===== config.mk =====
export PLATFORM = ihp-sg13g2
export DESIGN_NAME = uart_rx_ctrl_flat
export DESIGN_NICKNAME = d
export VERILOG_FILES = /design/src/rtl/uart_rx_ctrl_if.sv /design/src/rtl/uart_rx_ctrl.sv /design/src/flat_wrapper.sv
export SDC_FILE = /design/constraint.sdc
export NUM_CORES = 1
export LEC_CHECK = 0
export ABC_AREA = 1
export BUFFER_PORTS_ARGS = -buffer_cell sg13g2_buf_2
export CORE_AREA = 20 20 83 86
export DETAILED_ROUTE_END_ITERATION = 16
export DIE_AREA = 0 0 103 106
export GPL_ROUTABILITY_DRIVEN = 0
export SYNTH_ARGS = -nofsm -noshare
export SYNTH_HDL_FRONTEND = slang
export SYNTH_SLANG_ARGS = --single-unit

===== constraint.sdc =====
create_clock -name clk -period 1.1 [get_ports clk]
set_input_delay 0.22 -clock clk [delete_from_list [all_inputs] [get_ports clk]]
set_output_delay 0.22 -clock clk [all_outputs]
set_load 0.1 [all_outputs]

===== src/rtl/uart_rx_ctrl_if.sv =====
// uart_rx_ctrl_if
//   Bundles the signals between the UART receive frame controller and the
//   rest of the receive datapath (edge/bit counter, data sampler,
//   deserializer, status consumers).
//
// Signal summary:
//   RX_IN        serial line, idle high
//   PAR_EN       1 = frame carries a parity bit
//   PAR_TYP      0 = even parity, 1 = odd parity
//   Prescale     oversampling ratio (8, 16 or 32)
//   edge_cnt     oversampling edge position within the current bit
//   bit_cnt      bit position within the frame (0 = start)
//   sampled_bit  majority-sampled line value, valid at the check point
//   cnt_enable   enable to the edge/bit counter
//   smp_enable   enable to the data sampler
//   deser_en     one-cycle shift strobe per data bit
//   data_valid   one-cycle frame-good pulse
//   par_err      parity error, held until the next frame start
//   stp_err      stop (framing) error, held until the next frame start
//   strt_glitch  one-cycle false-start pulse
//   err_cnt      errored-frame count
//
// Modports:
//   master  the frame controller side
//   slave   the datapath side that feeds the controller and uses its outputs
interface uart_rx_ctrl_if;
  logic       RX_IN;
  logic       PAR_EN;
  logic       PAR_TYP;
  logic [5:0] Prescale;
  logic [4:0] edge_cnt;
  logic [3:0] bit_cnt;
  logic       sampled_bit;
  logic       cnt_enable;
  logic       smp_enable;
  logic       deser_en;
  logic       data_valid;
  logic       par_err;
  logic       stp_err;
  logic       strt_glitch;
  logic [7:0] err_cnt;

  modport master (
    input  RX_IN, PAR_EN, PAR_TYP, Prescale, edge_cnt, bit_cnt, sampled_bit,
    output cnt_enable, smp_enable, deser_en, data_valid, par_err, stp_err,
           strt_glitch, err_cnt
  );

  modport slave (
    output RX_IN, PAR_EN, PAR_TYP, Prescale, edge_cnt, bit_cnt, sampled_bit,
    input  cnt_enable, smp_enable, deser_en, data_valid, par_err, stp_err,
           strt_glitch, err_cnt
  );
endinterface


===== src/rtl/uart_rx_ctrl.sv =====
// uart_rx_ctrl
//   Frame-sequencing FSM for the UART receive path, running on the RX
//   oversampling clock. It enables the edge counter and data sampler for the
//   duration of a frame, consumes the sampled bit at each bit's check point,
//   strobes the deserializer for every data bit, checks for false starts,
//   parity and stop errors, and pulses data_valid for an error-free frame.
//
// Ports:
//   clk    oversampling clock
//   SRST   synchronous reset, active-high
//   bus    uart_rx_ctrl_if.master (see the interface file for signal list)
//
// Parameters:
//   CHK_OFS  check point offset; the check cycle is the one where
//            edge_cnt == (Prescale >> 1) + CHK_OFS (5-bit arithmetic)
//
// Build option:
//   UART_RX_ERR_CNT_EN  when defined, err_cnt is an 8-bit saturating count
//                       of errored frames (parity, stop or false start);
//                       otherwise err_cnt is tied to zero.
module uart_rx_ctrl #(
  parameter int CHK_OFS = 2
) (
  input  logic           clk,
  input  logic           SRST,
  uart_rx_ctrl_if.master bus
);

  typedef enum logic [2:0] {
    IDLE,
    START,
    DATA,
    PARITY,
    STOP
  } state_t;

  state_t     r_state;
  state_t     w_next;
  logic [4:0] w_chk;
  logic       w_check;
  logic       r_acc;
  logic       r_data_valid;
  logic       r_par_err;
  logic       r_stp_err;
  logic       r_strt_glitch;
  logic       w_start_entry;
  logic       w_glitch;
  logic       w_par_set;
  logic       w_stp_set;
  logic       w_frame_good;

  // The check point sits a couple of oversampling edges past mid-bit so the
  // majority sampler has already settled on its value.
  assign w_chk   = 5'((bus.Prescale >> 1) + 6'(CHK_OFS));
  assign w_check = (bus.edge_cnt == w_chk);

  // Frame events, shared by the next-state logic, the status registers and
  // the optional error counter.
  assign w_start_entry = (r_state == IDLE) && !bus.RX_IN;
  assign w_glitch      = (r_state == START) && w_check &&
                         (bus.bit_cnt == 4'd0) && bus.sampled_bit;
  assign w_par_set     = (r_state == PARITY) && w_check &&
                         (bus.sampled_bit != (r_acc ^ bus.PAR_TYP));
  assign w_stp_set     = (r_state == STOP) && w_check && !bus.sampled_bit;
  assign w_frame_good  = (r_state == STOP) && w_check && bus.sampled_bit &&
                         !r_par_err;

  // State register.
  always_ff @(posedge clk) begin
    if (SRST) begin
      r_state <= IDLE;
    end else begin
      r_state <= w_next;
    end
  end

  // Next-state logic. START and DATA advance as soon as the counter rolls
  // into the following bit, so the check cycle of bit 9/10 is never seen
  // by DATA. STOP returns to IDLE right after its check so the remaining
  // half stop bit is slack for a back-to-back start.
  always_comb begin
    w_next = r_state;
    case (r_state)
      IDLE: begin
        if (!bus.RX_IN) begin
          w_next = START;
        end
      end
      START: begin
        if (w_glitch) begin
          w_next = IDLE;
        end else if (bus.bit_cnt == 4'd1) begin
          w_next = DATA;
        end
      end
      DATA: begin
        if (bus.bit_cnt == 4'd9) begin
          w_next = bus.PAR_EN ? PARITY : STOP;
        end
      end
      PARITY: begin
        if (bus.bit_cnt == 4'd10) begin
          w_next = STOP;
        end
      end
      STOP: begin
        if (w_check) begin
          w_next = IDLE;
        end
      end
      default: w_next = IDLE;
    endcase
  end

  // Output decode from the state register; the shift strobe is the only
  // combinational pulse and lands in the data bit's check cycle.
  always_comb begin
    bus.cnt_enable = (r_state != IDLE);
    bus.smp_enable = (r_state != IDLE);
    bus.deser_en   = (r_state == DATA) && w_check;
  end

  // Registered status: pulses for one cycle after the triggering check,
  // sticky errors until the next frame start, and the running parity of
  // the data bits.
  always_ff @(posedge clk) begin
    if (SRST) begin
      r_data_valid  <= 1'b0;
      r_strt_glitch <= 1'b0;
      r_par_err     <= 1'b0;
      r_stp_err     <= 1'b0;
      r_acc         <= 1'b0;
    end else begin
      r_data_valid  <= w_frame_good;
      r_strt_glitch <= w_glitch;
      if (w_start_entry) begin
        r_par_err <= 1'b0;
        r_stp_err <= 1'b0;
        r_acc     <= 1'b0;
      end else begin
        if (w_par_set) begin
          r_par_err <= 1'b1;
        end
        if (w_stp_set) begin
          r_stp_err <= 1'b1;
        end
        if ((r_state == DATA) && w_check) begin
          r_acc <= r_acc ^ bus.sampled_bit;
        end
      end
    end
  end

  assign bus.data_valid  = r_data_valid;
  assign bus.strt_glitch = r_strt_glitch;
  assign bus.par_err     = r_par_err;
  assign bus.stp_err     = r_stp_err;

`ifdef UART_RX_ERR_CNT_EN
  logic [7:0] r_err_cnt;
  logic       w_err_inc;

  // A frame is counted once: a stop error that follows a parity error in the
  // same frame is already covered because par_err is still held.
  assign w_err_inc = w_par_set | (w_stp_set & ~r_par_err) | w_glitch;

  // Saturating errored-frame counter, cleared only by reset.
  always_ff @(posedge clk) begin
    if (SRST) begin
      r_err_cnt <= 8'd0;
    end else if (w_err_inc && (r_err_cnt != 8'hFF)) begin
      r_err_cnt <= r_err_cnt + 8'd1;
    end
  end

  assign bus.err_cnt = r_err_cnt;
`else
  assign bus.err_cnt = 8'd0;
`endif

endmodule


===== src/flat_wrapper.sv =====
// flat-port wrapper written by rule: the top's interface ports become plain ports
module uart_rx_ctrl_flat 
#(
  parameter int CHK_OFS = 2
)
  (clk, SRST, bus_RX_IN, bus_PAR_EN, bus_PAR_TYP, bus_Prescale, bus_edge_cnt, bus_bit_cnt, bus_sampled_bit, bus_cnt_enable, bus_smp_enable, bus_deser_en, bus_data_valid, bus_par_err, bus_stp_err, bus_strt_glitch, bus_err_cnt);
  uart_rx_ctrl_if bus_i ();
  input  logic clk;
  input  logic SRST;
  input wire logic [$bits(bus_i.RX_IN)-1:0] bus_RX_IN;
  input wire logic [$bits(bus_i.PAR_EN)-1:0] bus_PAR_EN;
  input wire logic [$bits(bus_i.PAR_TYP)-1:0] bus_PAR_TYP;
  input wire logic [$bits(bus_i.Prescale)-1:0] bus_Prescale;
  input wire logic [$bits(bus_i.edge_cnt)-1:0] bus_edge_cnt;
  input wire logic [$bits(bus_i.bit_cnt)-1:0] bus_bit_cnt;
  input wire logic [$bits(bus_i.sampled_bit)-1:0] bus_sampled_bit;
  output wire logic [$bits(bus_i.cnt_enable)-1:0] bus_cnt_enable;
  output wire logic [$bits(bus_i.smp_enable)-1:0] bus_smp_enable;
  output wire logic [$bits(bus_i.deser_en)-1:0] bus_deser_en;
  output wire logic [$bits(bus_i.data_valid)-1:0] bus_data_valid;
  output wire logic [$bits(bus_i.par_err)-1:0] bus_par_err;
  output wire logic [$bits(bus_i.stp_err)-1:0] bus_stp_err;
  output wire logic [$bits(bus_i.strt_glitch)-1:0] bus_strt_glitch;
  output wire logic [$bits(bus_i.err_cnt)-1:0] bus_err_cnt;
  assign bus_i.RX_IN = bus_RX_IN;
  assign bus_i.PAR_EN = bus_PAR_EN;
  assign bus_i.PAR_TYP = bus_PAR_TYP;
  assign bus_i.Prescale = bus_Prescale;
  assign bus_i.edge_cnt = bus_edge_cnt;
  assign bus_i.bit_cnt = bus_bit_cnt;
  assign bus_i.sampled_bit = bus_sampled_bit;
  assign bus_cnt_enable = bus_i.cnt_enable;
  assign bus_smp_enable = bus_i.smp_enable;
  assign bus_deser_en = bus_i.deser_en;
  assign bus_data_valid = bus_i.data_valid;
  assign bus_par_err = bus_i.par_err;
  assign bus_stp_err = bus_i.stp_err;
  assign bus_strt_glitch = bus_i.strt_glitch;
  assign bus_err_cnt = bus_i.err_cnt;
  uart_rx_ctrl #(.CHK_OFS(CHK_OFS)) u_core (.clk(clk), .SRST(SRST), .bus(bus_i));
endmodule

===== ihp-sg13g2_excerpts/config.mk =====
# Excerpt of ihp-sg13g2/config.mk
# The design's config.mk overrides what is set with ?=.
export DONT_USE_CELLS += \
sg13g2_lgcp_1 \
sg13g2_sighold \
sg13g2_slgcp_1 \
sg13g2_dfrbp_2
export IO_PLACER_V ?= Metal2
export IO_PLACER_H ?= Metal3
export CORE_MARGIN ?= 17.5
export PLACE_DENSITY ?= 0.65
export MIN_ROUTING_LAYER    ?= Metal2
export MAX_ROUTING_LAYER    ?= Metal5

===== ihp-sg13g2_excerpts/tech.lef =====
# Excerpt of ihp-sg13g2/lef/sg13g2_tech.lef
LAYER Metal2
  TYPE ROUTING ;
  DIRECTION VERTICAL ;
  PITCH 0.48 ;
  WIDTH 0.20 ;
END Metal2
LAYER Metal3
  TYPE ROUTING ;
  DIRECTION HORIZONTAL ;
  PITCH 0.42 ;
  WIDTH 0.20 ;
END Metal3
LAYER Metal4
  TYPE ROUTING ;
  DIRECTION VERTICAL ;
  PITCH 0.48 ;
  WIDTH 0.20 ;
END Metal4
LAYER Metal5
  TYPE ROUTING ;
  DIRECTION HORIZONTAL ;
  PITCH 0.42 ;
  WIDTH 0.20 ;
END Metal5
# Excerpt of ihp-sg13g2/lef/sg13g2_stdcell.lef
SITE CoreSite
  CLASS CORE ;
  SIZE 0.48 BY 3.78 ;
END CoreSite

===== ihp-sg13g2_excerpts/setRC.tcl =====
# Excerpt of ihp-sg13g2/setRC.tcl
# kohm/um and pF/um, for estimates until the routed wires are extracted.
set_layer_rc -layer Metal2 -resistance 2.53519E-03 -capacitance 1.69121E-04
set_layer_rc -layer Metal3 -resistance 1.54329E-03 -capacitance 1.82832E-04
set_layer_rc -layer Metal4 -resistance 6.31424E-04 -capacitance 1.66454E-04
set_layer_rc -layer Metal5 -resistance 6.84051E-04 -capacitance 8.57431E-05
set_wire_rc -signal -resistance 2.07259E-03 -capacitance 1.73072E-04
set_wire_rc -clock -resistance 2.48603E-03 -capacitance 1.44812E-04

===== ihp-sg13g2_excerpts/cells.lib =====
/* Excerpt of the cell library that the flow read, with its values unchanged. Cells: for some kinds
   of gate, the type with the most instances after synthesis of the first run. It also covers part
   of the worst setup path after synthesis of the first run. Some of that path's arcs have their
   delay table, with only the index points near the path's slews and loads. The other tables are
   samples, cut to their first index points. Other cells, attributes and tables are omitted. */
/* ihp-sg13g2/lib/sg13g2_stdcell_typ_1p20V_25C.lib */
library (sg13g2_stdcell_typ_1p20V_25C) {
  delay_model : table_lookup;
  capacitive_load_unit (1,pf);
  leakage_power_unit : "1pW";
  time_unit : "1ns";
  voltage_unit : "1V";
  input_threshold_pct_fall : 50;
  input_threshold_pct_rise : 50;
  nom_temperature : 25;
  nom_voltage : 1.2;
  output_threshold_pct_fall : 50;
  output_threshold_pct_rise : 50;
  slew_lower_threshold_pct_fall : 20;
  slew_lower_threshold_pct_rise : 20;
  slew_upper_threshold_pct_fall : 80;
  slew_upper_threshold_pct_rise : 80;
  operating_conditions (sg13g2_stdcell_typ_1p20V_25C) {
    process : 1;
    temperature : 25;
    voltage : 1.2;
  }
  lu_table_template (TIMING_DELAY_7x7ds1) {
    variable_1 : input_net_transition;
    variable_2 : total_output_net_capacitance;
  }
  power_lut_template (passive_POWER_7x1ds1) {
    variable_1 : input_transition_time;
  }
  cell (sg13g2_buf_1) {
    area : 7.2576;
    cell_leakage_power : 110.317;
    pin (X) {
      direction : "output";
      function : "A";
      timing () {
        related_pin : "A";
        timing_sense : positive_unate;
        timing_type : combinational;
        cell_fall (TIMING_DELAY_7x7ds1) {
          index_1 ("0.3294, 0.6408");
          index_2 ("0.039, 0.0648, 0.108");
          values ( \
            "0.229552, 0.287209, 0.383192", \
            "0.27227, 0.32979, 0.425438" \
          );
        }
      }
    }
    pin (A) {
      direction : "input";
      capacitance : 0.00226339;
    }
  }
  cell (sg13g2_dfrbpq_1) {
    area : 48.9888;
    cell_leakage_power : 510.516;
    pin (Q) {
      direction : "output";
      function : "IQ";
      timing () {
        related_pin : "CLK";
        timing_sense : non_unate;
        timing_type : rising_edge;
        cell_fall (TIMING_DELAY_7x7ds1) {
          index_1 ("0.0186, 0.0966");
          index_2 ("0.001, 0.0234");
          values ( \
            "0.154285, 0.209118", \
            "0.191894, 0.246853" \
          );
        }
      }
    }
    pin (CLK) {
      direction : "input";
      capacitance : 0.00276968;
      internal_power () {
        rise_power (passive_POWER_7x1ds1) {
          index_1 ("0.0186, 0.0966");
          values ( \
            "0.0110468, 0.0106605" \
          );
        }
      }
    }
    pin (D) {
      direction : "input";
      capacitance : 0.00141962;
    }
    pin (RESET_B) {
      direction : "input";
      capacitance : 0.00508666;
    }
    ff (IQ,IQN) {
      clear : "RESET_B'";
      clocked_on : "CLK";
      next_state : "D";
    }
  }
  cell (sg13g2_inv_1) {
    area : 5.4432;
    cell_leakage_power : 63.0032;
    pin (Y) {
      direction : "output";
      function : "!(A)";
    }
    pin (A) {
      direction : "input";
      capacitance : 0.00286745;
    }
  }
  cell (sg13g2_nand2_1) {
    area : 7.2576;
    cell_leakage_power : 81.2456;
    pin (Y) {
      direction : "output";
      function : "!(A*B)";
      timing () {
        related_pin : "A";
        timing_sense : negative_unate;
        timing_type : combinational;
        cell_fall (TIMING_DELAY_7x7ds1) {
          index_1 ("0.0186, 0.0966, 0.174");
          index_2 ("0.0648, 0.108, 0.18");
          values ( \
            "0.29313, 0.469409, 0.762919", \
            "0.335584, 0.511926, 0.805905", \
            "0.377409, 0.55381, 0.84744" \
          );
        }
      }
    }
    pin (A) {
      direction : "input";
      capacitance : 0.00288593;
    }
    pin (B) {
      direction : "input";
      capacitance : 0.00297812;
    }
  }
  cell (sg13g2_nor2_1) {
    area : 7.2576;
    cell_leakage_power : 82.9235;
    pin (Y) {
      direction : "output";
      function : "!(A+B)";
      timing () {
        related_pin : "A";
        timing_sense : negative_unate;
        timing_type : combinational;
        cell_rise (TIMING_DELAY_7x7ds1) {
          index_1 ("0.0186, 0.0966");
          index_2 ("0.001, 0.0234, 0.039");
          values ( \
            "0.0419479, 0.172917, 0.262696", \
            "0.0656106, 0.20404, 0.294121" \
          );
        }
      }
    }
    pin (A) {
      direction : "input";
      capacitance : 0.00304068;
    }
    pin (B) {
      direction : "input";
      capacitance : 0.00291906;
    }
  }
}

After elaboration in Yosys (flattened, before gate mapping)
Cells that the tools add are included.
{"block": "totals", "ff_bits": 8, "elab_cells": 50, "input_bits": 21, "output_inout_bits": 15}
{"block": "classes", "add_sub_neg": 1, "eq_ne": 14, "bitwise": 2, "n_mux": 8, "reduce_logical": 19}
{"operator": "3-bit two-way mux", "n": 7}
{"operator": "3-bit one-hot mux with 5 select lines", "n": 1}
{"operator": "1-bit logical AND", "n": 11}
{"operator": "4-bit equality test (second input constant)", "n": 2}
{"operator": "3-bit by 2-bit equality test with 1-bit output (second input constant)", "n": 2}
{"operator": "5-bit by 2-bit adder with 5-bit output (second input constant)", "n": 1}
{"operator": "5-bit equality test", "n": 1}
{"operator": "5-bit AND reduction", "n": 1}
{"operator": "4-bit by 1-bit equality test with 1-bit output (second input constant)", "n": 1}
{"operator": "4-bit zero test", "n": 1}
{"operator": "2-bit by 1-bit inequality test with 1-bit output (second input constant)", "n": 2}
{"operator": "2-bit inequality test (second input constant)", "n": 2}
{"operator": "3-bit by 1-bit equality test with 1-bit output (second input constant)", "n": 1}
{"operator": "3-bit equality test (second input constant)", "n": 1}
{"operator": "1-bit zero test", "n": 3}
{"operator": "3-bit zero test", "n": 1}
{"operator": "3-bit by 2-bit inequality test with 1-bit output (second input constant)", "n": 1}
{"operator": "3-bit nonzero test", "n": 1}
{"operator": "2-bit OR reduction", "n": 1}
{"operator": "1-bit XOR", "n": 2}
{"operator": "1-bit inequality test", "n": 1}

Depth between registers and ports, before layout
Gate-level depths: netlist of the first run.
{"block": "logic_depth", "depth_word": 7, "depth_mapped": 11, "mapped_depth_nobuf": 11}

Worst setup path before layout of the first run
OpenSTA, ideal clock, no wires.
{"block": "synth_timing", "path_kind": "flip-flop to output port", "from": "register u_core.r_state[0]", "to": "output bus_smp_enable", "setup_slack_ns": -0.307, "arrival_ns": 1.187, "n_path_buf": 1, "path_stages_with_launch": 4, "t_required_ns": 0.880, "path_cell_list": "dfrbpq_1 -> nor2_1 -> nand2_1 -> buf_1"}
{"block": "synth_via", "elab_chain_len": 1}
{"item": "start, declared", "line_no": "uart_rx_ctrl.sv:37", "rtl": "state_t r_state;"}
{"item": "start signal, assigned", "line_no": "uart_rx_ctrl.sv:73", "rtl": "r_state <= w_next;"}
{"item": "3-bit nonzero test"}
{"item": "end, declared", "line_no": "flat_wrapper.sv:18", "rtl": "output wire logic [$bits(bus_i.smp_enable)-1:0] bus_smp_enable;"}
No other way between the ends.

Worst setup path after layout of the first run
{"block": "layout_timing", "from": "input bus_edge_cnt[4]", "to": "output bus_deser_en"}
{"block": "layout_via", "elab_chain_len": 2}
{"item": "start, declared", "line_no": "flat_wrapper.sv:14", "rtl": "input wire logic [$bits(bus_i.edge_cnt)-1:0] bus_edge_cnt;"}
{"item": "5-bit equality test", "line_no": "uart_rx_ctrl.sv:55", "rtl": "assign w_check = (bus.edge_cnt == w_chk);"}
{"item": "1-bit logical AND", "line_no": "uart_rx_ctrl.sv:120", "rtl": "bus.deser_en = (r_state == DATA) && w_check;"}
{"item": "end, declared", "line_no": "flat_wrapper.sv:19", "rtl": "output wire logic [$bits(bus_i.deser_en)-1:0] bus_deser_en;"}
No other way between the ends.

Use of the excerpt's cells after synthesis of the first run
{"cell_type": "nand2_1", "n": 17, "total_area_um2": 123.4}
{"cell_type": "inv_1", "n": 13, "total_area_um2": 70.8}
{"cell_type": "buf_1", "n": 9, "total_area_um2": 65.3}
{"cell_type": "dfrbpq_1", "n": 8, "total_area_um2": 391.9}
{"cell_type": "nor2_1", "n": 7, "total_area_um2": 50.8}
{"cell_type": "other types (18)", "n": 49, "total_area_um2": 522.5}
{"cell_type": "total", "n": 103, "total_area_um2": 1224.7}

Worst setup path after synthesis of the first run, arc by arc
OpenSTA, ideal clock, no wires.
{"block": "synth_launch", "path_kind": "flip-flop to output port", "launch_clock_arrival_ns": 0.0000}
{"cell_type": "dfrbpq_1", "arc": "CLK -> Q", "edge_in_out": "rise -> fall", "in_slew_ns": 0.0000, "fanout": 4, "output_load_pF": 0.0202, "arc_delay_ns": 0.1922, "out_arrival_ns": 0.1922}
{"cell_type": "nor2_1", "arc": "A -> Y", "edge_in_out": "fall -> rise", "in_slew_ns": 0.0694, "fanout": 2, "output_load_pF": 0.0062, "arc_delay_ns": 0.0891, "out_arrival_ns": 0.2813}
{"cell_type": "nand2_1", "arc": "A -> Y", "edge_in_out": "rise -> fall", "in_slew_ns": 0.0767, "fanout": 4, "output_load_pF": 0.1085, "arc_delay_ns": 0.5033, "out_arrival_ns": 0.7846}
{"cell_type": "buf_1", "arc": "A -> X", "edge_in_out": "fall -> fall", "in_slew_ns": 0.6035, "fanout": 1, "output_load_pF": 0.1000, "arc_delay_ns": 0.4026, "out_arrival_ns": 1.1872}
{"block": "synth_path_end", "arrival_ns": 1.1872, "t_required_ns": 0.8800, "setup_slack_ns": -0.3072}

==> results of run 1 <==
==> how the worst min path moves through the flow <==
stage | start | endpoint | slack [ns] | depth (start not counted)
finish | SRST | u_core.bus.strt_glitch$_SDFF_PP0_ | 0.20 | 2
detailed placement | u_core.bus.par_err$_SDFFE_PP0P_ | u_core.bus.data_valid$_SDFF_PP0_ | 0.28 | 1
global route | SRST | u_core.bus.strt_glitch$_SDFF_PP0_ | 0.20 | 2
floorplan | SRST | u_core.bus.strt_glitch$_SDFF_PP0_ | 0.28 | 1
CTS | SRST | u_core.bus.strt_glitch$_SDFF_PP0_ | 0.19 | 2
global placement | u_core.bus.par_err$_SDFFE_PP0P_ | u_core.bus.data_valid$_SDFF_PP0_ | 0.27 | 1
==> repair_timing <==
item,CTS,global route
endpoints found under the hold margin,0,0
resized for setup,10,8
endpoints found under the setup margin,1,7
setup buffers,7,3
pin swaps,6,5
==> worst max-delay path: stages <==
cell     delay, ns
buf_16        0.05
xor2_1        0.11
nand2_1       0.08
a21oi_2       0.10
nand3_1       0.15
inv_2         0.06
nand2_2       0.07
inv_4         0.04
buf_16        0.08
==> power breakdown <==
group / internal (mW) / switching, mW / total, mW
Combinational: 0.232 / 0.424 / 0.656
Clock: 0.0642 / 0.0683 / 0.133
Sequential: 0.447 / 0.0310 / 0.478
Total: 0.742 / 0.523 / 1.27
==> stage by stage <==
| step | instance area [um2] | worst slack (ns) | util (%) |
|---|---|---|---|
| 6_report | 1912 | -0.07836 | 50.67 |
| 2_1_floorplan | 1348 | 0.003833 | - |
| 5_1_grt | 1912 | -0.1596 | 50.67 |
| 3_3_place_gp | 1633 | -0.1142 | 43.27 |
| 3_5_place_dp | 1633 | -0.1208 | 43.27 |
| 4_1_cts | 1822 | -0.03611 | 48.27 |
==> area by class of cell <==
cell class              count  area, um2
repair buffers             43      557.0
inverters                  16      105.2
clock buffers               4      34.47
multi-input cells          68      704.0
tie cells                  16      116.1
fillers                   225       1862
flip-flops and latches      8      395.5
==> flip-flops by register name, summed over array words and instances, names as in the netlist <==
| register | flops |
|---|---|
| u_core.r_state | 3 |
| u_core.bus.data_valid | 1 |
| u_core.bus.par_err | 1 |
| u_core.bus.stp_err | 1 |
| u_core.bus.strt_glitch | 1 |
| u_core.r_acc | 1 |
==> layer usage <==
layer | part of all wire [%] | global-route usage [%]
Metal5 | 0 | 0
Metal2 | 54 | 11.26
Metal3 | 44 | 6.452
Metal4 | 1.8 | 0
==> layout by cell type, fill, tap and decap left out <==
master / n
buf_2: 24
buf_1: 17
nand2_1: 13
inv_1: 12
nand3_1: 11
tielo: 8
tiehi: 8
nand2_2: 6
dfrbpq_1: 6
xor2_1: 5
nor2_1: 5
buf_16: 5
a21oi_1: 4
nand4_1: 4
inv_4: 3
xnor2_1: 3
nor3_2: 3
o21ai_1: 3
nor2_2: 2
a21oi_2: 2
nor3_1: 2
nor2b_2: 2
dfrbpq_2: 2
inv_2: 1
nor2b_1: 1
a22oi_1: 1
nor4_2: 1
buf_8: 1
==> logic make-up after synthesis <==
kind of cell / count (synthesis) / synth area share (%)
xor gates and xnor gates: 8 / 9.482
DFF: 8 / 32.00
other: 2 / 1.185
AOI/OAI and AO/OA: 10 / 8.442
and+or+nand+nor: 50 / 35.70
buffers and inverters: 25 / 13.19
==> summary.txt, run 1 <==
Run status
  • Outcome: finished with violations
  • Violated checks: negative setup slack

CTS
  • Hold-fix buffers, CTS: 0
  • CTS Buf Count: 3
  • CTS Root Cell: buf_2
  • TritonCTS clock tree: built
  • Worst-Skew Late Latency: 0.16 ns
  • CTS Buffer Depth: 2
  • CTS clk-pin slew, worst paths: 0.06 ns
  • Htree depth: 1
  • CTS sink count: 8

Floorplanning
  • Tap cells: 0
  • Core area: 3774 um2
  • Die Y-Extent: 106 um
  • Initial core utilization: 32.45%
  • Die area: 10920 um2
  • # IOs: 36
  • Rows: 16
  • Die X: 103 um

Power and ir drop
  • Leakage power: 130.3 nW
  • Peak supply drop: 0.005718 V
  • Tot Pwr: 1.266 mW
  • Power per cell area: 662.0 nW/um2

Global route
  • Vias in the first global route: 816
  • Initial antenna violation count: 0
  • First-pass GRT wire length: 5.011 mm
  • Total GRT Usage: 4.248%
  • Grt ovf: 0
  • Largest net degree at the start of global routing: 6

Detailed routing
  • DRC: 0
  • Routed WL: 3.083 mm
  • Antenna Nets Post-Route: 0
  • DR WL Metal3: 1.370 mm
  • Vias/cell: 4.929
  • First-pass detailed-route iteration total: 4
  • Metal4 wire length: 56 um
  • Starting DRT DRC Count: 43
  • Metal2 Routed Length: 1.657 mm
  • Vias: 764
  • Mean routed wirelength per cell: 19.89 um

Critical path
  • R2r setup slk: 0.06 ns
  • CP arrival: 0.96 ns
  • R2R Path End: u_core.r_state[0]$_SDFFE_PP0P_
  • Worst-case reg-to-reg path depth: 8
  • Worst Path Max Fanout: 2
  • Startpoint types: primary input
  • Crit end category: output port
  • Critical Path Sink: bus_deser_en
  • Crit path kind: in2out
  • Reg2reg start: u_core.r_state[0]$_SDFFE_PP0P_
  • Crit path launch: bus_edge_cnt[4]
  • Critical Path RT: 0.88 ns

Layout
  • Share of layout cells above drive strength 1: 33.55%
  • Final net count: 177
  • Post-route insts no fill: 155
  • ANT cells: 0
  • Layout area overhead: 56.15%

Yosys
  • Synthesis warning total: 1
  • Syn Area/Cell: 11.89 um2
  • Most frequent cells after synthesis: 17 x nand2_1, 13 x inv_1, 11 x nand3_1
  • Yosys top cell area share: 32.00%
  • Post-synthesis cell area: 1225 um2
  • Count leader, synth: nand2_1
  • Largest cells by area after synthesis: dfrbpq_1 32%, nand2_1 10%, nand3_1 8.1%, xor2_1 5.9%, inv_1 5.8%
  • Top_reg_cell synth: dfrbpq_1
  • Flops & latches, synth: 8
  • Sequential area share after synthesis: 32.00%
  • Post-Synthesis Cells: 103
  • Cell taking the most area after synthesis: dfrbpq_1
  • Post-synth cell types: 23

STA
  • Clock Skews: 0.01224 ns
  • RSZ-0062 raised after global routing: yes
  • Setup TNS: -0.08242 ns
  • Max-slew violation count: 0
  • Pins over their fanout limit: 0
  • Crit share post-route: 107.1%
  • Final Hold Viols: 0
  • Worst slew margin relative to its limit: 89.23%
  • Worst Tran Pin Value: 0.2699 ns
  • Hold slack: 0.2045 ns
  • Final WS setup: -0.07836 ns
  • Crit path time final: 1.178 ns
  • Fmax: 848.6 MHz
  • # setup viols final: 2

Run
  • Max-cap violations: 0

Worst hold path
  • Hold WC Path Type: in2reg

Placed design
  • Dpl cells: 145
  • Hpwl dp: 2.550 mm
  • I/O Buffers: 26
Note: power is estimated with default switching activity, not from simulation.
==> run 2, diff against run 1 <==
clock period = 1.5 ns   (was 1.1 ns; I/O delays follow)
==> run 2 against run 1 <==
Compared with the run above: the flow now finishes without violations; via count is 13% lower; count of clock-buffer cells in the layout down 1; design area decreased by 17%; sequential share of layout area increased by 4.1 points; core utilization shrank 8.8 points; critical endpoint unchanged.
==> summary.txt, run 2 (same netlist as run 1, synthesis figures left out) <==
Run status
  • Outcome: complete, no violations (was finished with violations)

Detailed routing
  • Starting DRT DRC Count: 49 (was 43)
  • Antenna Nets Post-Route: 0 (unchanged)
  • Routed WL: 2.759 mm (was 3.083 mm)
  • DR WL Metal3: 1.255 mm (was 1.370 mm)
  • Vias/cell: 4.770 (was 4.929)
  • Metal4 wire length: 46 um (was 56 um)
  • First-pass detailed-route iteration total: 4 (unchanged)
  • Vias: 663 (was 764)
  • Mean routed wirelength per cell: 19.85 um (was 19.89 um)
  • DRC: 0 (unchanged)
  • Metal2 Routed Length: 1.458 mm (was 1.657 mm)

Layout
  • Layout area overhead: 29.04% (was 56.15%)
  • Multi-input combinational cell area: 660.4 um2 (was 704.0 um2)
  • Max reg flops: 3 (unchanged)
  • Most frequent cells in the layout: 28 x buf_2, 16 x nand2_1, 12 x inv_1, 11 x nand3_1 (was 24 x buf_2, 17 x buf_1, 13 x nand2_1, 12 x inv_1, 11 x nand3_1)
  • ANT cells: 0 (unchanged)
  • Top reg by flops: u_core.r_state (unchanged)
  • Post-route insts no fill: 139 (was 155)
  • Final net count: 162 (was 177)
  • Filler cells: 246 (was 225)
  • Register area: 391.9 um2 (was 395.5 um2)
  • Commonest non-fill, non-tap cell in the layout: buf_2 (unchanged)
  • Share of layout cells above drive strength 1: 29.50% (was 33.55%)

Critical path
  • Worst-case reg-to-reg path depth: 8 (unchanged)
  • Crit path cell chain: buf_2, xnor2_1, xor2_1, nand3_1, inv_2, nand2_2, inv_2, buf_16 (was buf_16, xor2_1, nand2_1, a21oi_2, nand3_1, inv_2, nand2_2, inv_4, buf_16)
  • CP top delay family: buffers and inverters (was simple AND/OR/NAND/NOR gates)
  • Worst Path Max Fanout: 5 (was 2)
  • R2R Path End: u_core.r_state[2]$_SDFFE_PP0P_ (was u_core.r_state[0]$_SDFFE_PP0P_)
  • Critical path's slowest cell: xor2_1 (was nand3_1)
  • Crit end category: output port (unchanged)
  • Crit path kind: in2out (unchanged)
  • CP arrival: 1.10 ns (was 0.96 ns)
  • Startpoint types: primary input (unchanged)
  • Critical path's most frequent cell: inv_2 (was buf_16)
  • Critical Path RT: 1.20 ns (was 0.88 ns)
  • R2r setup slk: 0.34 ns (was 0.06 ns)
  • Crit-path max cell delay: 0.17 ns (was 0.15 ns)
  • CP Buf/Inv Count: 4 (unchanged)
  • Reg2reg start: u_core.r_state[1]$_SDFFE_PP0P_ (was u_core.r_state[0]$_SDFFE_PP0P_)

Placed design
  • Dpl cells: 135 (was 145)
  • I/O Buffers: 26 (unchanged)
  • Hpwl dp: 2.371 mm (was 2.550 mm)

STA
  • Hold slack: 0.2737 ns (was 0.2045 ns)
  • Crit share post-route: 93.15%
  • Worst slew margin relative to its limit: 88.09% (was 89.23%)
  • Fmax: 715.7 MHz
  • Crit path time final: 1.397 ns
  • Max-slew violation count: 0 (unchanged)
  • Pins over their fanout limit: 0 (unchanged)
  • # setup viols final: 0 (was 2)
  • Final Hold Viols: 0 (unchanged)
  • Clock Skews: 0.01084 ns (was 0.01224 ns)
  • Worst Tran Pin Value: 0.2986 ns (was 0.2699 ns)

CTS
  • CTS Root Cell: buf_2 (unchanged)
  • CTS sink count: 8 (unchanged)
  • TritonCTS clock tree: built (unchanged)
  • Htree depth: 1 (unchanged)
  • Worst-Skew Late Latency: 0.16 ns (about the same)
  • CTS Buffer Depth: 2 (unchanged)
  • CTS clk-pin slew, worst paths: 0.06 ns (about the same)
  • CTS Buf Count: 3 (unchanged)
  • Hold-fix buffers, CTS: 0 (unchanged)

Floorplanning
  • Die X: 103 um (unchanged)
  • Die area: 10920 um2 (unchanged)
  • Core area: 3774 um2 (unchanged)
  • Initial core utilization: 32.45% (unchanged)
  • Rows: 16 (unchanged)
  • Die Y-Extent: 106 um (unchanged)
  • Tap cells: 0 (unchanged)
  • # IOs: 36 (unchanged)

Global route
  • First-pass GRT wire length: 4.392 mm (was 5.011 mm)
  • Total GRT Usage: 3.815% (was 4.248%)
  • Busiest grt layer: Metal2 (unchanged)
  • Largest net degree at the start of global routing: 6 (unchanged)
  • Initial antenna violation count: 0 (unchanged)
  • Grt ovf: 0 (unchanged)
  • Metal2 usage: 9.931% (was 11.26%)
  • Metal3 layer usage reported by global route: 5.925% (was 6.452%)
  • Vias in the first global route: 716 (was 816)
  • GR Metal4 Demand/Resource: 0% (unchanged)

Power and ir drop
  • Sequential share of power: 39.8% (was 37.7%)
  • Internal: 0.4937 mW (was 0.7425 mW)
  • Power per cell area: 545.2 nW/um2 (was 662.0 nW/um2)
  • Switching Fraction: 42.68% (was 41.34%)
  • Peak supply drop: 0.003717 V (was 0.005718 V)
  • Clk pwr share: 10.4% (was 10.5%)
  • Combinational fraction of design power: 49.8% (was 51.8%)
  • Leakage power: 143.3 nW (was 130.3 nW)
  • Switching power: 0.3677 mW (was 0.5234 mW)

Worst hold path
  • Worst Hold Path EP: u_core.bus.strt_glitch$_SDFF_PP0_ (unchanged)
  • Hold path startpoint: SRST (unchanged)
  • Hold WC Path Type: in2reg (unchanged)
  • WHS Path Cells: 2 (unchanged)

Run
  • Max-cap violations: 0 (unchanged)
## run 2: cell type report
| class | count | area share [%] |
|---|---|---|
| clock buffers | 3 | 1.722 |
| repair buffers | 28 | 18.14 |
| multi-input cells | 68 | 41.79 |
| tie cells | 16 | 7.348 |
| flip-flops and latches | 8 | 24.80 |
| inverters | 16 | 6.200 |
## run 2: per-layer routing
metal / share of wire (%) / vias up
Metal1: - / 383
Metal2: 53 / 270
Metal3: 45 / 10
Metal4: 1.7 / 0
Metal5: 0 / -
## run 2: timing repair
action,in CTS,in global routing
endpoints found under the setup margin,0,1
endpoints found under the hold margin,0,0
setup buffers,0,1
resized for setup,0,2
## run 2: power groups by stage
stage	Clock [mW]	Combinational, mW	Sequential, mW
global route	0.0998	0.468	0.345
global placement	0	0.422	0.346
detailed placement	0	0.426	0.347
CTS	0.0924	0.427	0.343
finish	0.0897	0.429	0.343
floorplan	0	0.353	0.345
## run 2: worst reg2reg max path, stage by stage (launching register included)
cell and delay [ns]:
dfrbpq_1 0.23, inv_1 0.08, nor3_1 0.26, a22oi_1 0.14
o21ai_1 0.07, a21oi_2 0.08, nand3_1 0.07, nand2_1 0.07
nor2b_2 0.05
## run 2: worst max-delay path by stage
| stage | startpoint | end | slack [ns] | depth (start not counted) |
|---|---|---|---|---|
| detailed placement | bus_Prescale[2] | bus_deser_en | 0.06 | 8 |
| floorplan | u_core.r_state[0]$_SDFFE_PP0P_ | bus_smp_enable | 0.01 | 3 |
| global route | bus_Prescale[2] | bus_deser_en | -0.006 | 10 |
| global placement | bus_Prescale[2] | bus_deser_en | 0.05 | 10 |
| CTS | bus_Prescale[2] | bus_deser_en | 0.05 | 8 |
| finish | bus_Prescale[2] | bus_deser_en | 0.10 | 8 |
## run 2: per-stage QoR
step | util (%) | setup WS [ns] | total power, mW | TNS, ns | area [um2]
after global routing | 41.88 | -0.006087 | 0.9121 | -0.006087 | 1580
final | 41.88 | 0.1027 | 0.8616 | 0 | 1580
after floorplan | - | 0.01276 | 0.6977 | 0 | 1326
after detailed placement | 40.82 | 0.05697 | 0.7728 | 0 | 1540
after global placement | 40.82 | 0.05118 | 0.7678 | 0 | 1540
after CTS | 41.54 | 0.04945 | 0.8620 | 0 | 1568
